--- config.mk ---
export PLATFORM = asap7
export DESIGN_NAME = sdfm_shift_arbiter_flat
export DESIGN_NICKNAME = d
export VERILOG_FILES = /design/src/rtl/sdfm_shift_arbiter_pkg.sv /design/src/rtl/sdfm_shift_arbiter_if.sv /design/src/rtl/sdfm_shift_arbiter_shift.sv /design/src/rtl/sdfm_shift_arbiter.sv /design/src/flat_wrapper.sv
export SDC_FILE = /design/constraint.sdc
export NUM_CORES = 1
export LEC_CHECK = 0
export BUFFER_PORTS_ARGS = -buffer_cell BUFx2_ASAP7_75t_R
export CAP_MARGIN = 15
export CORE_MARGIN = 0.5
export CORE_UTILIZATION = 53
export CORNER = TC
export CTS_CLUSTER_SIZE = 10
export DETAILED_ROUTE_END_ITERATION = 8
export PLACE_DENSITY = 0.84
export REMOVE_ABC_BUFFERS = 1
export SLEW_MARGIN = 20
export SYNTH_ARGS = -nofsm -noshare
export SYNTH_HDL_FRONTEND = slang
export SYNTH_HIERARCHICAL = 1
export SYNTH_MINIMUM_KEEP_SIZE = 0
export SYNTH_SLANG_ARGS = --single-unit
--- constraint.sdc ---
# times in ps, capacitances in fF
create_clock -name clk -period 850 [get_ports clk]
set_input_delay 170 -clock clk [delete_from_list [all_inputs] [get_ports clk]]
set_output_delay 170 -clock clk [all_outputs]
set_load 2 [all_outputs]
--- src/rtl/sdfm_shift_arbiter_pkg.sv ---
// Shared constants and helpers for the SDFM shift arbiter.
package sdfm_shift_arbiter_pkg;

  localparam int DATA_W      = 32;  // filter result width
  localparam int BITS_W      = 5;   // shift-amount field width
  localparam int MAX_SHIFT   = 24;  // largest shift actually applied
  localparam int NCH_DEFAULT = 4;   // default number of channels
  localparam int CH_W        = 3;   // width of a channel index (up to 8 channels)

  // Limit a requested shift to the largest supported amount.
  function automatic logic [BITS_W-1:0] clamp_shift(input logic [BITS_W-1:0] bits);
    if (bits > BITS_W'(MAX_SHIFT)) begin
      return BITS_W'(MAX_SHIFT);
    end else begin
      return bits;
    end
  endfunction

endpackage

--- src/rtl/sdfm_shift_arbiter_if.sv ---
// Channel capture and result bus of the SDFM shift arbiter.
interface sdfm_shift_arbiter_if
  import sdfm_shift_arbiter_pkg::*;
#(
  parameter int NCH = NCH_DEFAULT
) ();

  logic [NCH-1:0]        ch_valid;
  logic [NCH*DATA_W-1:0] ch_data;
  logic [NCH*BITS_W-1:0] ch_bits;
  logic                  out_ready;
  logic                  out_valid;
  logic [DATA_W-1:0]     out_data;
  logic [CH_W-1:0]       out_ch;
  logic [NCH-1:0]        ovf;
  logic [NCH-1:0]        ovf_clr;

  // Producer of filter results and consumer of shifted output.
  modport master (
    output ch_valid, ch_data, ch_bits, out_ready, ovf_clr,
    input  out_valid, out_data, out_ch, ovf
  );

  // The arbiter itself.
  modport slave (
    input  ch_valid, ch_data, ch_bits, out_ready, ovf_clr,
    output out_valid, out_data, out_ch, ovf
  );

endinterface

--- src/rtl/sdfm_shift_arbiter_shift.sv ---
// Arithmetic right shifter with sign extension; shift capped at MAX_SHIFT.
module sdfm_shift_arbiter_shift
  import sdfm_shift_arbiter_pkg::*;
(
  input  logic [DATA_W-1:0] data_i,
  input  logic [BITS_W-1:0] bits_i,
  output logic [DATA_W-1:0] data_o
);

  // Signed shift so the sign bit replicates into the vacated positions.
  always_comb begin
    data_o = $signed(data_i) >>> clamp_shift(bits_i);
  end

endmodule

--- src/rtl/sdfm_shift_arbiter.sv ---
// Round-robin arbiter sharing one output shifter among NCH filter channels.
module sdfm_shift_arbiter
  import sdfm_shift_arbiter_pkg::*;
#(
  parameter int NCH = NCH_DEFAULT
) (
  input  logic                  clk,
  input  logic                  rst,
  sdfm_shift_arbiter_if.slave   bus
);

  logic [DATA_W-1:0] slot_data_q [NCH];
  logic [DATA_W-1:0] slot_data_d [NCH];
  logic [BITS_W-1:0] slot_bits_q [NCH];
  logic [BITS_W-1:0] slot_bits_d [NCH];
  logic [NCH-1:0]    pending_q, pending_d;
  logic [NCH-1:0]    ovf_q, ovf_d, ovf_set_s;
  logic              out_valid_q, out_valid_d;
  logic [DATA_W-1:0] out_data_q, out_data_d;
  logic [CH_W-1:0]   out_ch_q, out_ch_d;
  logic [CH_W-1:0]   last_grant_q, last_grant_d;

  logic              accept_s, found_s, do_grant_s;
  logic [CH_W-1:0]   grant_s;
  logic [DATA_W-1:0] mux_data_s, shift_out_s;
  logic [BITS_W-1:0] mux_bits_s;

  // Returns {found, index} of the first pending channel after 'last', wrapping.
  function automatic logic [CH_W:0] rr_pick(input logic [NCH-1:0] pend,
                                            input logic [CH_W-1:0] last);
    logic            found;
    logic [CH_W-1:0] idx;
    found = 1'b0;
    idx   = '0;
    for (int i = 1; i <= NCH; i++) begin
      for (int k = 0; k < NCH; k++) begin
        if (!found && pend[k] && (k == ((int'(last) + i) % NCH))) begin
          found = 1'b1;
          idx   = CH_W'(k);
        end
      end
    end
    return {found, idx};
  endfunction

  // Arbitration decision and granted-slot mux feeding the shifter.
  always_comb begin
    accept_s            = !out_valid_q || bus.out_ready;
    {found_s, grant_s}  = rr_pick(pending_q, last_grant_q);
    do_grant_s          = accept_s && found_s;
    mux_data_s          = '0;
    mux_bits_s          = '0;
    for (int k = 0; k < NCH; k++) begin
      if (grant_s == CH_W'(k)) begin
        mux_data_s = slot_data_q[k];
        mux_bits_s = slot_bits_q[k];
      end
    end
  end

  sdfm_shift_arbiter_shift u_shift (
    .data_i (mux_data_s),
    .bits_i (mux_bits_s),
    .data_o (shift_out_s)
  );

  // Next state of capture slots, pending flags, overrun flags and output stage.
  always_comb begin
    pending_d    = pending_q;
    ovf_set_s    = '0;
    out_valid_d  = out_valid_q;
    out_data_d   = out_data_q;
    out_ch_d     = out_ch_q;
    last_grant_d = last_grant_q;
    for (int k = 0; k < NCH; k++) begin
      slot_data_d[k] = slot_data_q[k];
      slot_bits_d[k] = slot_bits_q[k];
      if (bus.ch_valid[k]) begin
        // A fresh capture keeps the slot pending; it is an overrun only when
        // the old value was still waiting and is not leaving this cycle.
        slot_data_d[k] = bus.ch_data[k*DATA_W +: DATA_W];
        slot_bits_d[k] = bus.ch_bits[k*BITS_W +: BITS_W];
        pending_d[k]   = 1'b1;
        ovf_set_s[k]   = pending_q[k] && !(do_grant_s && (grant_s == CH_W'(k)));
      end else if (do_grant_s && (grant_s == CH_W'(k))) begin
        pending_d[k]   = 1'b0;
      end else begin
        pending_d[k]   = pending_q[k];
      end
    end
    ovf_d = (ovf_q & ~bus.ovf_clr) | ovf_set_s;
    if (do_grant_s) begin
      out_valid_d  = 1'b1;
      out_data_d   = shift_out_s;
      out_ch_d     = grant_s;
      last_grant_d = grant_s;
    end else if (accept_s) begin
      out_valid_d  = 1'b0;
    end else begin
      out_valid_d  = out_valid_q;
    end
  end

  // State registers; reset discards any captured or in-flight result.
  always_ff @(posedge clk or posedge rst) begin
    if (rst) begin
      slot_data_q  <= '{default: '0};
      slot_bits_q  <= '{default: '0};
      pending_q    <= '0;
      ovf_q        <= '0;
      out_valid_q  <= 1'b0;
      out_data_q   <= '0;
      out_ch_q     <= '0;
      last_grant_q <= CH_W'(NCH - 1);
    end else begin
      slot_data_q  <= slot_data_d;
      slot_bits_q  <= slot_bits_d;
      pending_q    <= pending_d;
      ovf_q        <= ovf_d;
      out_valid_q  <= out_valid_d;
      out_data_q   <= out_data_d;
      out_ch_q     <= out_ch_d;
      last_grant_q <= last_grant_d;
    end
  end

  assign bus.out_valid = out_valid_q;
  assign bus.out_data  = out_data_q;
  assign bus.out_ch    = out_ch_q;
  assign bus.ovf       = ovf_q;

endmodule

--- src/flat_wrapper.sv ---
// flat-port wrapper written by rule: the top's interface ports become plain ports
module sdfm_shift_arbiter_flat import sdfm_shift_arbiter_pkg::*;
#(
  parameter int NCH = NCH_DEFAULT
)
  (clk, rst, bus_ch_valid, bus_ch_data, bus_ch_bits, bus_out_ready, bus_ovf_clr, bus_out_valid, bus_out_data, bus_out_ch, bus_ovf);
  sdfm_shift_arbiter_if #(.NCH(NCH)) bus_i ();
  input  logic clk;
  input  logic rst;
  input wire logic [$bits(bus_i.ch_valid)-1:0] bus_ch_valid;
  input wire logic [$bits(bus_i.ch_data)-1:0] bus_ch_data;
  input wire logic [$bits(bus_i.ch_bits)-1:0] bus_ch_bits;
  input wire logic [$bits(bus_i.out_ready)-1:0] bus_out_ready;
  input wire logic [$bits(bus_i.ovf_clr)-1:0] bus_ovf_clr;
  output wire logic [$bits(bus_i.out_valid)-1:0] bus_out_valid;
  output wire logic [$bits(bus_i.out_data)-1:0] bus_out_data;
  output wire logic [$bits(bus_i.out_ch)-1:0] bus_out_ch;
  output wire logic [$bits(bus_i.ovf)-1:0] bus_ovf;
  assign bus_i.ch_valid = bus_ch_valid;
  assign bus_i.ch_data = bus_ch_data;
  assign bus_i.ch_bits = bus_ch_bits;
  assign bus_i.out_ready = bus_out_ready;
  assign bus_i.ovf_clr = bus_ovf_clr;
  assign bus_out_valid = bus_i.out_valid;
  assign bus_out_data = bus_i.out_data;
  assign bus_out_ch = bus_i.out_ch;
  assign bus_ovf = bus_i.ovf;
  sdfm_shift_arbiter #(.NCH(NCH)) u_core (.clk(clk), .rst(rst), .bus(bus_i));
endmodule
**Word-level counts from Yosys, hierarchy flattened**

Cells that the tools add are included.

- Output and inout bits: 40
- Bits of input ports: 159
- Register bits after elaboration: 193
- Logic and storage cells: 174

- Bitwise logic cells: 7
- Multiplexer cells: 54
- $lt $le $gt $ge: 1
- Reduce and logical (&&, ||, !) cells: 75
- Add/subtract/negate cells: 4
- Equal/unequal tests: 15
- Shift operators: 1

Operator list:

| operator | count |
|---|---|
| 32-bit zero test | 4 |
| 32-bit two-way mux | 4 |
| 1-bit logical AND | 40 |
| 32-bit by 5-bit >>> shifter with 32-bit output | 1 |
| 1-bit two-way mux | 31 |
| 2-bit two-way mux | 14 |
| 5-bit two-way mux | 5 |
| 3-bit equality test (first input constant) | 8 |
| 1-bit zero test | 20 |
| 2-bit by 3-bit equality test with 1-bit output (first input constant) | 4 |
| 2-bit nonzero test | 5 |
| 2-bit OR reduction | 4 |
| 5-bit greater-than comparator (second input constant) | 1 |
| 2-bit by 1-bit adder with 2-bit output (second input constant) | 2 |
| 2-bit adder (second input constant) | 2 |
| 1-bit AND (first input constant) | 4 |
| 4-bit AND | 1 |
| 2-bit equality test (second input constant) | 2 |
| 4-bit NOT | 1 |
| 4-bit bitwise OR | 1 |
| 3-bit zero test | 1 |
| 2-bit by 1-bit equality test with 1-bit output (second input constant) | 1 |
| 1-bit logical OR | 1 |

**Logic depth before layout (Yosys ltp)**

Gate-level depths: netlist of the first run.

- Word-level depth: 74
- Depth in mapped cells: 18
- Gate-level depth less buffers: 13

**Modules after synthesis**

The synthesis of the first run kept the hierarchy.

Modules (own cells, without submodules):

| module | cells each | sequential area each (sq um) | area an instance (sq um) | instances |
|---|---|---|---|---|
| sdfm_shift_arbiter | 1,191 | 73.162 | 151.136 | 1 |
| sdfm_shift_arbiter_shift | 356 | 0.000 | 36.013 | 1 |

**Least setup slack after synthesis of the first run**

OpenSTA, ideal clock, no wires.

- Path type: register to register
- Start: register u_core.pending_q[1]
- End: register u_core.out_data_q[2] (netlist: u_core/bus.out_data[2])
- Data required time: 841.6 ps
- Arrival: 513.1 ps
- Setup time: 8.4 ps
- Slack: 328.5 ps
- Buffers on the path: 5
- Stages on the path, launching flop included: 18
- Clock period less this slack: 521.5 ps
- Cells stage by stage: DFFASRHQNx1 INVx3 AO221x1 AO21x2 BUFx6f BUFx4f OR3x1 AND4x2 BUFx6f NAND2x2 BUFx6f BUFx3 AO221x1 OA211x2 OR3x1 OA211x2 OR3x1 OA21x2

- Cells in the longest elaborated chain, start to end: 67
- Elaborated cells between the ends (all ways): 90
- Classes of those cells: order compare: 1; eq/ne: 3; shift: 1; mux: 39; reduce/logical: 46

RTL lines:

| item | RTL line | source |
|---|---|---|
| start, declared | sdfm_shift_arbiter.sv:16 | `logic [NCH-1:0] pending_q, pending_d;` |
| start signal, assigned | sdfm_shift_arbiter.sv:118 | `pending_q <= pending_d;` |
| 1-bit logical AND (2 in series) | sdfm_shift_arbiter.sv:37 | `if (!found && pend[k] && (k == ((int'(last) + i) % NCH))) begin` |
| 1-bit two-way mux | sdfm_shift_arbiter.sv:37 |  |
| 1-bit zero test | sdfm_shift_arbiter.sv:37 |  |
| 1-bit logical AND (2 in series) | sdfm_shift_arbiter.sv:37 |  |
| 1-bit two-way mux | sdfm_shift_arbiter.sv:37 |  |
| 1-bit zero test | sdfm_shift_arbiter.sv:37 |  |
| 1-bit logical AND (2 in series) | sdfm_shift_arbiter.sv:37 |  |
| 1-bit two-way mux | sdfm_shift_arbiter.sv:37 |  |
| [48 not listed] | -- |  |
| 3-bit zero test | sdfm_shift_arbiter.sv:54 | `if (grant_s == CH_W'(k)) begin` |
| 5-bit two-way mux (3 in series) | sdfm_shift_arbiter.sv:54 |  |
| 5-bit two-way mux * | sdfm_shift_arbiter.sv:54 |  |
| named net u_core.mux_bits_s[3] | sdfm_shift_arbiter.sv:26 | `logic [BITS_W-1:0] mux_bits_s;` |
| 5-bit greater-than comparator | sdfm_shift_arbiter_pkg.sv:12 | `if (bits > BITS_W'(MAX_SHIFT)) begin` |
| 5-bit two-way mux * | sdfm_shift_arbiter_pkg.sv:12 |  |
| 32-bit by 5-bit >>> shifter with 32-bit output * | sdfm_shift_arbiter_shift.sv:12 | `data_o = $signed(data_i) >>> clamp_shift(bits_i);` |
| named net u_core.shift_out_s[2] | sdfm_shift_arbiter.sv:25 | `logic [DATA_W-1:0] mux_data_s, shift_out_s;` |
| end signal, assigned | sdfm_shift_arbiter.sv:121 | `out_data_q <= out_data_d;` |
| end, declared | sdfm_shift_arbiter.sv:19 | `logic [DATA_W-1:0] out_data_q, out_data_d;` |

The timed path passes the listed nets; every way through them passes the cells marked *.
A chain may end at the register's enable or synchronous reset.

**Worst setup path after layout of the first run**

- Start: register u_core.pending_q[3]
- End: register u_core.out_data_q[4] (netlist: u_core/bus.out_data[4])

- Cells in the longest elaborated chain, start to end: 59
- Elaborated cells between the ends (all ways): 80
- Classes of those cells: order compare: 1; eq/ne: 3; shift: 1; mux: 35; reduce/logical: 40

RTL lines:

| item | RTL line |
|---|---|
| 1-bit logical AND (2 in series) | sdfm_shift_arbiter.sv:37 |
| 1-bit two-way mux | sdfm_shift_arbiter.sv:37 |
| 1-bit zero test | sdfm_shift_arbiter.sv:37 |
| 1-bit logical AND (2 in series) | sdfm_shift_arbiter.sv:37 |
| 1-bit two-way mux | sdfm_shift_arbiter.sv:37 |
| 1-bit zero test | sdfm_shift_arbiter.sv:37 |
| 1-bit logical AND (2 in series) | sdfm_shift_arbiter.sv:37 |
| 1-bit two-way mux | sdfm_shift_arbiter.sv:37 |
| [40 not listed] | -- |
| 3-bit zero test | sdfm_shift_arbiter.sv:54 |
| 5-bit two-way mux (3 in series) | sdfm_shift_arbiter.sv:54 |
| 5-bit two-way mux * | sdfm_shift_arbiter.sv:54 |
| named net u_core.mux_bits_s[4] | sdfm_shift_arbiter.sv:26 |
| 5-bit greater-than comparator | sdfm_shift_arbiter_pkg.sv:12 |
| 5-bit two-way mux * | sdfm_shift_arbiter_pkg.sv:12 |
| 32-bit by 5-bit >>> shifter with 32-bit output * | sdfm_shift_arbiter_shift.sv:12 |
| named net u_core.shift_out_s[4] | sdfm_shift_arbiter.sv:25 |

Marked as above.

==> results of run 1 <==
-- area by class of cell --
| type | count | share of cell area |
|---|---|---|
| well taps | 138 | 0.0191 |
| repair buffers | 211 | 0.0761 |
| flip-flops and latches | 193 | 0.347 |
| tie cells | 194 | 0.0402 |
| clock buffers | 19 | 0.0178 |
| multi-input cells | 873 | 0.412 |
| clock inverters | 13 | 0.0117 |
| inverters | 368 | 0.0767 |
-- final timing paths --
check / from / to / slack (ps) / depth (start not counted)
max: u_core/pending_q[3]$_DFFE_PP0P_ / u_core/bus.out_data[4]$_DFFE_PP0P_ / 83 / 13
max reg2reg: u_core/pending_q[3]$_DFFE_PP0P_ / u_core/bus.out_data[4]$_DFFE_PP0P_ / 83 / 13
min in group asynchronous: rst / u_core/slot_data_q[10]$_DFFE_PP0P_ / 92 / 2
max in group asynchronous: rst / u_core/slot_bits_q[1]$_DFFE_PP0P_ / 573 / 4
min: u_core/bus.out_ch[1]$_DFFE_PP0P_ / u_core/bus.out_ch[1]$_DFFE_PP0P_ / 57 / 1
min reg2reg: u_core/bus.out_ch[1]$_DFFE_PP0P_ / u_core/bus.out_ch[1]$_DFFE_PP0P_ / 57 / 1
-- through the flow --
step | TNS [ps] | setup slack, ps | instances
after CTS | 0 | 107 | 2008
final | 0 | 83.4 | 2009
after global routing | 0 | 71.3 | 2009
after detailed placement | 0 | 112 | 1976
after floorplan | -110 | -54.8 | 1628
after global placement | 0 | 127 | 1976
-- worst max-delay path, stage by stage, from the launching register on --
cell	delay, ps
DFFASRHQNx1_ASAP7_75t_R	70
INVx2_ASAP7_75t_R	22
AOI221x1_ASAP7_75t_R	35
OR2x2_ASAP7_75t_R	90
OR3x1_ASAP7_75t_R	52
AND4x2_ASAP7_75t_R	53
NAND2x2_ASAP7_75t_R	84
NAND2x1_ASAP7_75t_R	111
AO22x1_ASAP7_75t_R	58
AO32x1_ASAP7_75t_R	42
AO222x2_ASAP7_75t_R	44
AO21x1_ASAP7_75t_R	23
OR3x1_ASAP7_75t_R	28
OA21x2_ASAP7_75t_R	19
-- metal layers --
layer,GRT usage,share of wire,up-vias
M1,-,-,5443
M2,0.302,0.35,7819
M3,0.260,0.51,1202
M4,0.0218,0.12,145
M5,0.0228,0.024,0
M6,0,0,0
M7,0,0,-
-- Yosys cell counts (5+ instances only) --
| cell type | number | area [µm²] |
|---|---|---|
| NOR2x1_ASAP7_75t_R | 10 | 0.875 |
| BUFx6f_ASAP7_75t_R | 6 | 0.875 |
| BUFx3_ASAP7_75t_R | 8 | 0.700 |
| NAND2x1_ASAP7_75t_R | 175 | 15.3 |
| AND4x2_ASAP7_75t_R | 38 | 4.43 |
| AO221x1_ASAP7_75t_R | 22 | 3.21 |
| AOI22x1_ASAP7_75t_R | 11 | 1.60 |
| AND2x2_ASAP7_75t_R | 17 | 1.49 |
| AO21x1_ASAP7_75t_R | 59 | 5.16 |
| OAI22x1_ASAP7_75t_R | 6 | 0.875 |
| BUFx4f_ASAP7_75t_R | 6 | 0.700 |
| OAI21x1_ASAP7_75t_R | 21 | 2.45 |
| OA211x2_ASAP7_75t_R | 25 | 2.92 |
| INVx1_ASAP7_75t_R | 365 | 16.0 |
| AO32x1_ASAP7_75t_R | 17 | 1.98 |
| AOI21x1_ASAP7_75t_R | 5 | 0.583 |
| AO22x1_ASAP7_75t_R | 8 | 1.05 |
| OA21x2_ASAP7_75t_R | 213 | 21.7 |
| OR3x1_ASAP7_75t_R | 189 | 16.5 |
| BUFx2_ASAP7_75t_R | 81 | 5.90 |
| OR2x2_ASAP7_75t_R | 17 | 1.49 |
| AND3x1_ASAP7_75t_R | 15 | 1.31 |
| DFFASRHQNx1_ASAP7_75t_R | 193 | 73.2 |
| BUFx12f_ASAP7_75t_R | 10 | 2.62 |
-- cells by family after synthesis --
family | count (synthesis)
compound gates | 403
simple gates | 470
flops | 193
buf+inv | 479
other cells | 2
-- registers in the layout, indices dropped and copies added (netlist names) --
signal	flops
u_core/last_grant_q	2
u_core/bus.out_valid	1
u_core/bus.ovf	4
u_core/bus.out_data	32
u_core/slot_data_q	128
u_core/bus.out_ch	2
u_core/pending_q	4
u_core/slot_bits_q	20
==> impl_summary.md, run 1 <==
CTS
The TritonCTS clock tree is built. The cell sitting at the root of the clock tree is a BUFx4_ASAP7_75t_R. The sink count of the clock tree is 193. Clock tree synthesis inserted a total of 17 buffers. After clock tree synthesis, the repair step resized 0 gates. The buffers inserted during post-CTS setup optimization is 0. In this run, post-CTS hold repair placed 0 buffers. CTS built an H-tree with a depth of 4. The clock passes through at most 2 buffers. The source-to-sink clock delay at the later pin of the worst-skew pair is a little under 90 ps.

The clock-pin transition on the worst setup and hold timing paths is 19 ps.

Critical path
Data on the critical path arrives at its endpoint at about 850 ps. The data required time at the worst endpoint is 928 ps. The worst setup path is captured at a flop. STA classifies the critical path startpoint as a flop.

The critical path class is flop to flop. Of all nets on the critical path, the largest fanout is 50.

Finish
0 antenna diodes ended up in the layout. The post-layout utilization of the core is 0.605. The finished cells cover between 200 and 250 µm². The share of post-route cells with drive strength above 1 is 0.308. The count of filler cells inserted in the layout is 1895.

The register area is 73.2 µm². The library cells used most frequently in the layout, excluding fill and tap cells, are INVx1_ASAP7_75t_R, OA21x2_ASAP7_75t_R, BUFx2_ASAP7_75t_R. The area growth from synthesis to final layout is 12.8%. The most common library cell in the layout ignoring fill and taps is INVx1_ASAP7_75t_R.

Summing all multi-input logic gate instances after layout gives a little under 90 µm². The final layout contains just over 2k nets.

Yosys
The dominant register cell in the synthesized netlist is DFFASRHQNx1_ASAP7_75t_R. Of the total synthesized cell area, the portion taken by full adders, half adders and majority gates is 0. A synthesized cell averages roughly 0.12 µm². Yosys printed 34 warnings. The number of unique standard cell types used by synthesis is 42. The complex-gate fraction of the synthesized area is 0.236. After synthesis, the share of flip-flops with an asynchronous set or reset is 1.00. By area, the combinational part of the netlist is dominated by compound AO/OA/AOI/OAI gates.

Of the total synthesized cell area, the portion taken by XOR and XNOR cells is 0. The count of mapped cells out of synthesis is about 1.5k. Of the total synthesized cell area, the portion taken by AND, OR, NAND and NOR gates is 0.228. The post-synthesis sequential element count is a little under 200. The cell area that synthesis handed to floorplanning was ~190 µm². For this run, the register share of the synthesized area comes to 0.391.

Route
For this block, wires on M2 add up to around 1.4 mm. The post-detailed-route count of antenna-violating nets is 0. The amount of wire on M3 after detailed routing is 2.06 mm. In the routed design, unresolved DRC markers number 0. The detailed-route via count is 14.6k. For this block, the routed nets add up to around 4 mm of wire. Wire segments on M4 add up to 487 µm in the final route. After detailed routing, the average wire length per cell comes to 2.01 µm. In this run, the number of DRC markers left after iteration 0 of detailed routing was about 400. The number of vias per cell is between 7 and 8. The iteration count of the initial detailed-routing pass is 4.

Floorplan
After floorplanning, the core was sized to cover ~350 µm². The vertical extent of the die is a little under 20 µm. The effective utilization at floorplan is 0.536. The overall die area is 392 µm². The die is just under 20 µm wide. In this run the count of I/O pins placed on the die edge is between 150 and 200. The number of rows created at floorplan is between 60 and 70.

Global route
Entering global routing, the biggest net connects 111 pins. Across every metal layer, demand over resource in global routing totals 0.124. The total grt overflow is 0. The first global-routing pass estimated 6.32 mm of wire. The number of global-route vias before repair was 13.2k.

STA
The worst setup skew after layout is 6.80 ps. The maximum operating frequency is roughly 1300 MHz. The setup-violating endpoint count in the final report is 0.

Setup repair after global routing left no endpoint under its margin. The post-route worst hold slack is roughly 57 ps. The final hold violation count was 0. The slew at the pin with the worst max-slew slack is 240 ps. In this run the tightest slew margin relative to its limit is 0.249. The final cycle utilization of the critical path is 0.902. The minimum clock period after layout is 767 ps. The count of pins over their slew limit is 0.

Place
The quantity of I/O buffers inserted on ports is 197. The global placer's final weighted congestion is ~0.62. The HPWL after detailed placement is 2.92 mm. Once placement finished, the instance area stood at roughly 200 µm².

Hold path
The tightest min-delay check is of the flop to flop type.

Status
The flow ran to the end, and the final reports show no timing, DRC or antenna violations.

Flow run
Across the run, the number of max-cap violations was 0.
Power of run 1 is left out: the tool's default activity adds up to more than one toggle a clock period on the data nets, which glitch-free logic cannot reach.
==> run 2, diff against run 1 <==
- CORE_MARGIN: 0.5 -> 1
==> run 2 against run 1 <==
  * Via count grew 0.82%
  * Critical endpoint is now u_core/bus.out_data[3]$_DFFE_PP0P_
  * Utilization grew 0.18 points
  * Non-clock buffer count grew 2
  * Final area grew 0.30%
  * Cell count is essentially flat
  * Critical path type unchanged
  * Highest routed layer unchanged
==> impl_summary.md, run 2 (synthesized netlist as in run 1, its figures left out) <==
Status
The run finished with clean final reports.

CTS
The number of H-tree levels is 4. Once the clock tree was built, the resizer swapped 0 gates to a different size. The tree is rooted in a BUFx4_ASAP7_75t_R.

The number of hold buffers added after CTS was 0. The number of buffers between clock root and the deepest sink is 2. The clock net in this run drives a total of between 150 and 200 sinks. The buffers inserted during post-CTS setup optimization is 0. The number of buffers created by CTS is 17. Clock-pin slew was measured on the worst setup and hold paths at between 15 and 20 ps. The TritonCTS clock tree is built. The source-to-sink clock delay at the later pin of the worst-skew pair is about 90 ps.

Floorplan
The effective utilization at floorplan is 0.536. The die covers between 400 and 500 µm². Pin placement for this block handled between 150 and 200 I/O pins. The core region is roughly 350 µm². The number of rows created at floorplan is a little under 70.

The width of the chip is slightly above 20 µm. The floorplan step set the die height to 20.8 µm.

STA
Setup repair after global routing left no endpoint under its margin. The worst path setup slack after routing is between 100 and 150 ps. In the finished design, the share of the clock period the worst path needs comes to 0.846. At the pin with the least slew margin, the transition time is between 200 and 250 ps. The worst path needs 719 ps of the cycle, external delays included. The worst pin sits at a relative slew slack of 0.248.

The count of pins over their slew limit is 0. The setup-violating endpoint count in the final report is 0. The final hold violation count is 0. The worst setup skew after layout is 7.75 ps. Static timing analysis puts the maximum clock frequency at about 1400 MHz.

Critical path
Data on the critical path is required at its endpoint by just over 900 ps. The worst endpoint data arrival time is approximately 800 ps. STA classifies the critical path startpoint as a flop. The critical path class is flop to flop.

The highest net fanout along the worst path is 47. The worst setup path is captured at a flop.

Finish
The most common library cell in the layout ignoring fill and taps is INVx1_ASAP7_75t_R. The area growth from synthesis to final layout is 13.1%. The flip-flop count of the largest register after layout is ~130. The net count of the finished layout is around 2k.

The register with the most flip-flops is u_core/slot_data_q. The top cell types in the final layout, fill and taps aside, are INVx1_ASAP7_75t_R, OA21x2_ASAP7_75t_R, BUFx2_ASAP7_75t_R. Of the cells placed in the final design, the portion with a size suffix greater than 1 is 0.309. The number of antenna diodes in the final layout is 0.

Route
The number of DRC markers in iteration 0 is 450. The detailed-route via count is about 15k. The post-detailed-routing wire length is between 4 and 5 mm. The wire length per cell is 2.06 µm.

After detailed routing, the number of remaining DRC violations is 0. In the routed layout, each cell is associated on average with a via count of ~7.3. The iteration count of the initial detailed-routing pass is 4. The count of nets left with antenna violations once routing finished came out at 0.

Global route
The maximum number of pins on one net before global-route repair is between 100 and 150. The wire length of the first global-routing pass is 6.47 mm. Global routing finished with a remaining overflow of 0. The number of global-route vias before repair is 13.3k. The global routing usage summed across all routing layers is 0.115.

Hold path
The worst min-delay path category is flop to flop.

Place
The global placer's final weighted congestion is around 0.65. The setup slack at placement is between 150 and 200 ps. Detailed placement finished with a half-perimeter wire length of between 2 and 3 mm.

During placement, the flow inserted port buffers numbering between 150 and 200.

Flow run
The max capacitance violation total is 0.
-- run 2: changes by cell type in the layout (fill, tap and decap cells not counted), sizes merged --
| cell | change |
|---|---|
| BUF | +1 |
| INV | +1 |
-- run 2: cell type report --
type / count / area [µm²]
multi-input combinational: 873 / 86.9
tap: 138 / 4.02
inverter: 368 / 16.2
sequential: 193 / 73.2
timing repair buffer: 213 / 16.9
clock buffer: 18 / 3.44
clock inverter: 14 / 2.54
fill: 1904 / 137
tie: 194 / 8.49
-- run 2: path summary, 6_finish.rpt --
path / to / slack [ps] / from / cells past startpoint
max: u_core/bus.out_data[3]$_DFFE_PP0P_ / 131 / u_core/pending_q[3]$_DFFE_PP0P_ / 14
min: u_core/bus.out_ch[1]$_DFFE_PP0P_ / 58 / u_core/bus.out_ch[1]$_DFFE_PP0P_ / 1
max reg2reg: u_core/bus.out_data[3]$_DFFE_PP0P_ / 131 / u_core/pending_q[3]$_DFFE_PP0P_ / 14
min reg2reg: u_core/bus.out_ch[1]$_DFFE_PP0P_ / 58 / u_core/bus.out_ch[1]$_DFFE_PP0P_ / 1
max in group asynchronous: u_core/slot_data_q[32]$_DFFE_PP0P_ / 587 / rst / 5
min in group asynchronous: u_core/slot_data_q[28]$_DFFE_PP0P_ / 80 / rst / 2
-- run 2: stage by stage --
step | setup TNS, ps | util | cell area, µm² | instances | hold slack [ps]
after floorplan | -110 | - | 185 | 1628 | 54.9
after global placement | 0 | 0.586 | 205 | 1976 | 57.1
after detailed placement | 0 | 0.586 | 205 | 1976 | 58.6
after CTS | 0 | 0.603 | 211 | 2008 | 58.0
after global routing | 0 | 0.606 | 212 | 2011 | 59.9
final | 0 | 0.606 | 212 | 2011 | 57.8
-- run 2: worst max-delay path: stages, from the launching register on --
cell                     delay, ps
DFFASRHQNx1_ASAP7_75t_R         69
INVx2_ASAP7_75t_R               21
AOI221x1_ASAP7_75t_R            35
NOR2x2_ASAP7_75t_R              75
OR3x1_ASAP7_75t_R               36
AND4x2_ASAP7_75t_R              69
NAND2x2_ASAP7_75t_R             47
BUFx3_ASAP7_75t_R               66
NAND2x2_ASAP7_75t_R             65
AO32x1_ASAP7_75t_R              52
OAI22x1_ASAP7_75t_R             23
OA22x2_ASAP7_75t_R              36
OA211x2_ASAP7_75t_R             35
OR3x1_ASAP7_75t_R               27
OA21x2_ASAP7_75t_R              19
-- run 2: layer usage --
layer  routed length [µm]  GRT usage
M7                      0          0
M6                      0          0
M5                    163     0.0322
M4                    581     0.0273
M3                   2050      0.234
M2                   1360      0.269
Power of run 2 is left out for the same reason.
==> run 3, diff against run 2 <==
- clock period: 850 -> 610 ps (I/O delays scaled with it)
==> run 3 against run 2 <==
  * Via count grew 1.0%
  * Flip-flop and latch count stayed put
  * Die area unchanged
  * Maximum frequency rose by 22%
  * Cell count up 0.70%
  * Wire length up 2.2%
  * Setup slack got worse by 110 ps
  * Clock skew decreased by 0.31 ps
  * First-iteration DRC count fell by 14%
  * Critical path type unchanged
==> impl_summary.md, run 3 (synthesized netlist as in run 1, its figures left out) <==
Status
The flow ran to the end, and the final reports show no timing, DRC or antenna violations.

Route
The M4 routed wirelength is 619 µm. For this run, the detailed router's first-pass iteration total came to 4. Detailed routing placed a total of 2.02 mm of wire on M3. Dividing the detail-routed via count by the number of cells gives between 7 and 8. The detailed router finished its first iteration with between 300 and 400 violations. The detail route stage leaves a number of antenna-violating nets equal to 0. After detailed routing, the total wire length is approximately 4.2 mm.

In the routed design, unresolved DRC markers number 0. The M2 wire length is approximately 1.4 mm. Routed signal wires occupy layers up through M6. The wire length per cell is 2.09 µm.

The detailed-route via count is between 10k and 15k.

Global route
The maximum number of pins on one net before global-route repair is between 70 and 80. The first global-routing pass estimated 6.59 mm of wire. The number of global-route vias before repair came to ~13k.

For this run, the total global-route usage over all layers was measured as 0.118. After global routing the overflow that remains totals 0.

STA
Setup repair after global routing left no endpoint under its margin. The minimum clock period after layout is ~590 ps. The worst path setup slack after routing is ~22 ps.

The maximum operating frequency is between 1500 and 2000 MHz. The count of pins over their slew limit is 0. Setup violations remaining at the end of the flow were counted as 0.

At the pin with the least slew margin, the transition time is around 240 ps. Measured against its own limit, the worst slew margin works out to 0.257. The final hold violation count is 0. Dividing the final minimum period by the clock period gives 0.964. The worst setup skew after layout is 7.44 ps.

Finish
In the layout the commonest cells are INVx1_ASAP7_75t_R, OA21x2_ASAP7_75t_R, BUFx2_ASAP7_75t_R. With fillers left out, the area of the finished cells amounts to 212 µm². The non-filler instance count after layout is between 2k and 2.5k.

From synthesis to final layout, the design area changed by 13.1%. The count of filler cells inserted in the layout is between 1.5k and 2k. The library cell used most frequently in the layout, excluding fill and tap cells, is INVx1_ASAP7_75t_R. The flip-flop count of the largest register after layout is about 130. The final net count is 2033. More flip-flops sit in one register than any other, and that register is u_core/slot_data_q.

0 antenna diodes ended up in the layout. The share of post-route cells with drive strength above 1 is 0.314.

Floorplan
The area inside the core boundary is roughly 350 µm². The I/O pin count is roughly 200. The width of the chip is just over 20 µm.

The number of rows created at floorplan is 69. The overall die area is roughly 430 µm². The initial utilization of the core area, before any placement, comes to 0.536. The vertical extent of the die is 20.8 µm.

Critical path
Data on the critical path arrives at its endpoint at ~670 ps. In this run the critical register-to-register path is launched from u_core/pending_q[3]$_DFFE_PP0P_. The endpoint of the worst setup timing path is u_core/bus.out_data[7]$_DFFE_PP0P_.

The largest single stage delay on the critical path is 70 ps. The sort of element at the end of the critical path is a flop. The kind of cell adding the most delay to the critical path is simple AND/OR/NAND/NOR gates. The path depth of the worst reg2reg path is 14. Among the stages of the critical path, the cell type that occurs most often is OR3x1_ASAP7_75t_R. The highest net fanout along the worst path is 58. For flop-to-flop paths, the worst setup slack is approximately 22 ps. The critical path class is flop to flop.

The slowest stage of the critical path belongs to the cell DFFASRHQNx1_ASAP7_75t_R. The source of the critical timing path is u_core/pending_q[3]$_DFFE_PP0P_. Data on the critical path is required at its endpoint by 690 ps. The critical path depth in cells is 14. The signal on the critical path passes through INVx2 -> AOI221x1 -> NOR2x2 -> OR3x1 -> AND4x2 -> NAND2x2 -> BUFx6f -> AND2x2 -> AO32x1 -> INVx1 -> AO222x2 -> AO221x1 -> OR3x1 -> OA21x2. The critical path startpoint category is a flop. The worst register-to-register path ends at u_core/bus.out_data[7]$_DFFE_PP0P_. The number of buffer and inverter instances along the worst setup path is 3.

CTS
The number of clock buffers added by TritonCTS is 17. TritonCTS built the clock tree. The number of buffers between clock root and the deepest sink is 2. The buffers inserted during post-CTS setup optimization is 0. At the later pin of the worst-skew pair, clock insertion delay measures 90 ps. The root buffer selected by CTS is BUFx4_ASAP7_75t_R. The number of hold buffers added after CTS was 0.

The count of instances resized after the clock tree is built is 0. The number of H-tree levels is 4. The clock-pin transition on the worst setup and hold timing paths is 19 ps. CTS saw slightly below 200 sinks.

Place
The quantity of I/O buffers inserted on ports is a little under 200. The setup slack at placement is 42.6 ps. At the end of routability-driven placement, the weighted congestion stood at between 0.6 and 0.7. The half-perimeter wire length after detailed placement is around 3.1 mm.

Including well taps, the total number of placed cells is 1993. Summing all placed instances gives a cell area of between 200 and 250 µm².

Flow run
Max-cap violations in this run came to 0.

Hold path
The worst min-delay path category is input pin to flop.
-- run 3: cell types whose count changed in the layout (fill, tap and decap cells not counted), sizes merged --
cell | previous run | this run
BUF | 231 | 249
CKINVDC | 5 | 1
-- run 3: worst reg2reg max path, stage delays in order, from the launching register on --
cell	delay, ps
DFFASRHQNx1_ASAP7_75t_R	70
INVx2_ASAP7_75t_R	21
AOI221x1_ASAP7_75t_R	37
NOR2x2_ASAP7_75t_R	52
OR3x1_ASAP7_75t_R	51
AND4x2_ASAP7_75t_R	26
NAND2x2_ASAP7_75t_R	19
BUFx6f_ASAP7_75t_R	44
AND2x2_ASAP7_75t_R	72
AO32x1_ASAP7_75t_R	55
INVx1_ASAP7_75t_R	14
AO222x2_ASAP7_75t_R	43
AO221x1_ASAP7_75t_R	32
OR3x1_ASAP7_75t_R	27
OA21x2_ASAP7_75t_R	18
-- run 3: per-stage QoR --
step | hold WS (ps) | setup TNS [ps] | util
5_1_grt | 38.3 | 0 | 0.606
3_3_place_gp | 56.9 | 0 | 0.592
4_1_cts | 41.4 | 0 | 0.606
2_1_floorplan | 54.9 | -14113 | -
3_5_place_dp | 57.2 | 0 | 0.592
6_report | 43.9 | 0 | 0.606
-- run 3: cell type report --
cell class / instances / area, µm² / area share
tap: 138 / 4.02 / 0.0190
clock buffer: 22 / 3.97 / 0.0187
sequential: 193 / 73.2 / 0.346
tie: 194 / 8.49 / 0.0401
clock inverter: 10 / 1.14 / 0.00537
timing repair buffer: 227 / 17.8 / 0.0841
inverter: 368 / 16.2 / 0.0765
multi-input combinational: 873 / 86.9 / 0.411
-- run 3: per-layer routing --
metal  up-vias  track usage
M1        5475            -
M2        7825        0.282
M3        1410        0.229
M4         167       0.0296
M5           4       0.0368
M6           0            0
M7           -            0
-- run 3: worst min-delay path by stage --
stage                                startpoint                          endpoint  slack, ps  cells after the start
2_1_floorplan  u_core/bus.out_ch[1]$_DFFE_PP0P_  u_core/bus.out_ch[1]$_DFFE_PP0P_         55                      1
3_3_place_gp   u_core/bus.out_ch[1]$_DFFE_PP0P_  u_core/bus.out_ch[1]$_DFFE_PP0P_         57                      1
3_5_place_dp   u_core/bus.out_ch[1]$_DFFE_PP0P_  u_core/bus.out_ch[1]$_DFFE_PP0P_         57                      1
4_1_cts                           bus_out_ready  u_core/bus.out_valid$_DFFE_PP0P_         41                      2
5_1_grt                           bus_out_ready  u_core/bus.out_valid$_DFFE_PP0P_         38                      2
6_report                          bus_out_ready  u_core/bus.out_valid$_DFFE_PP0P_         44                      2
Power of run 3 is left out for the same reason.
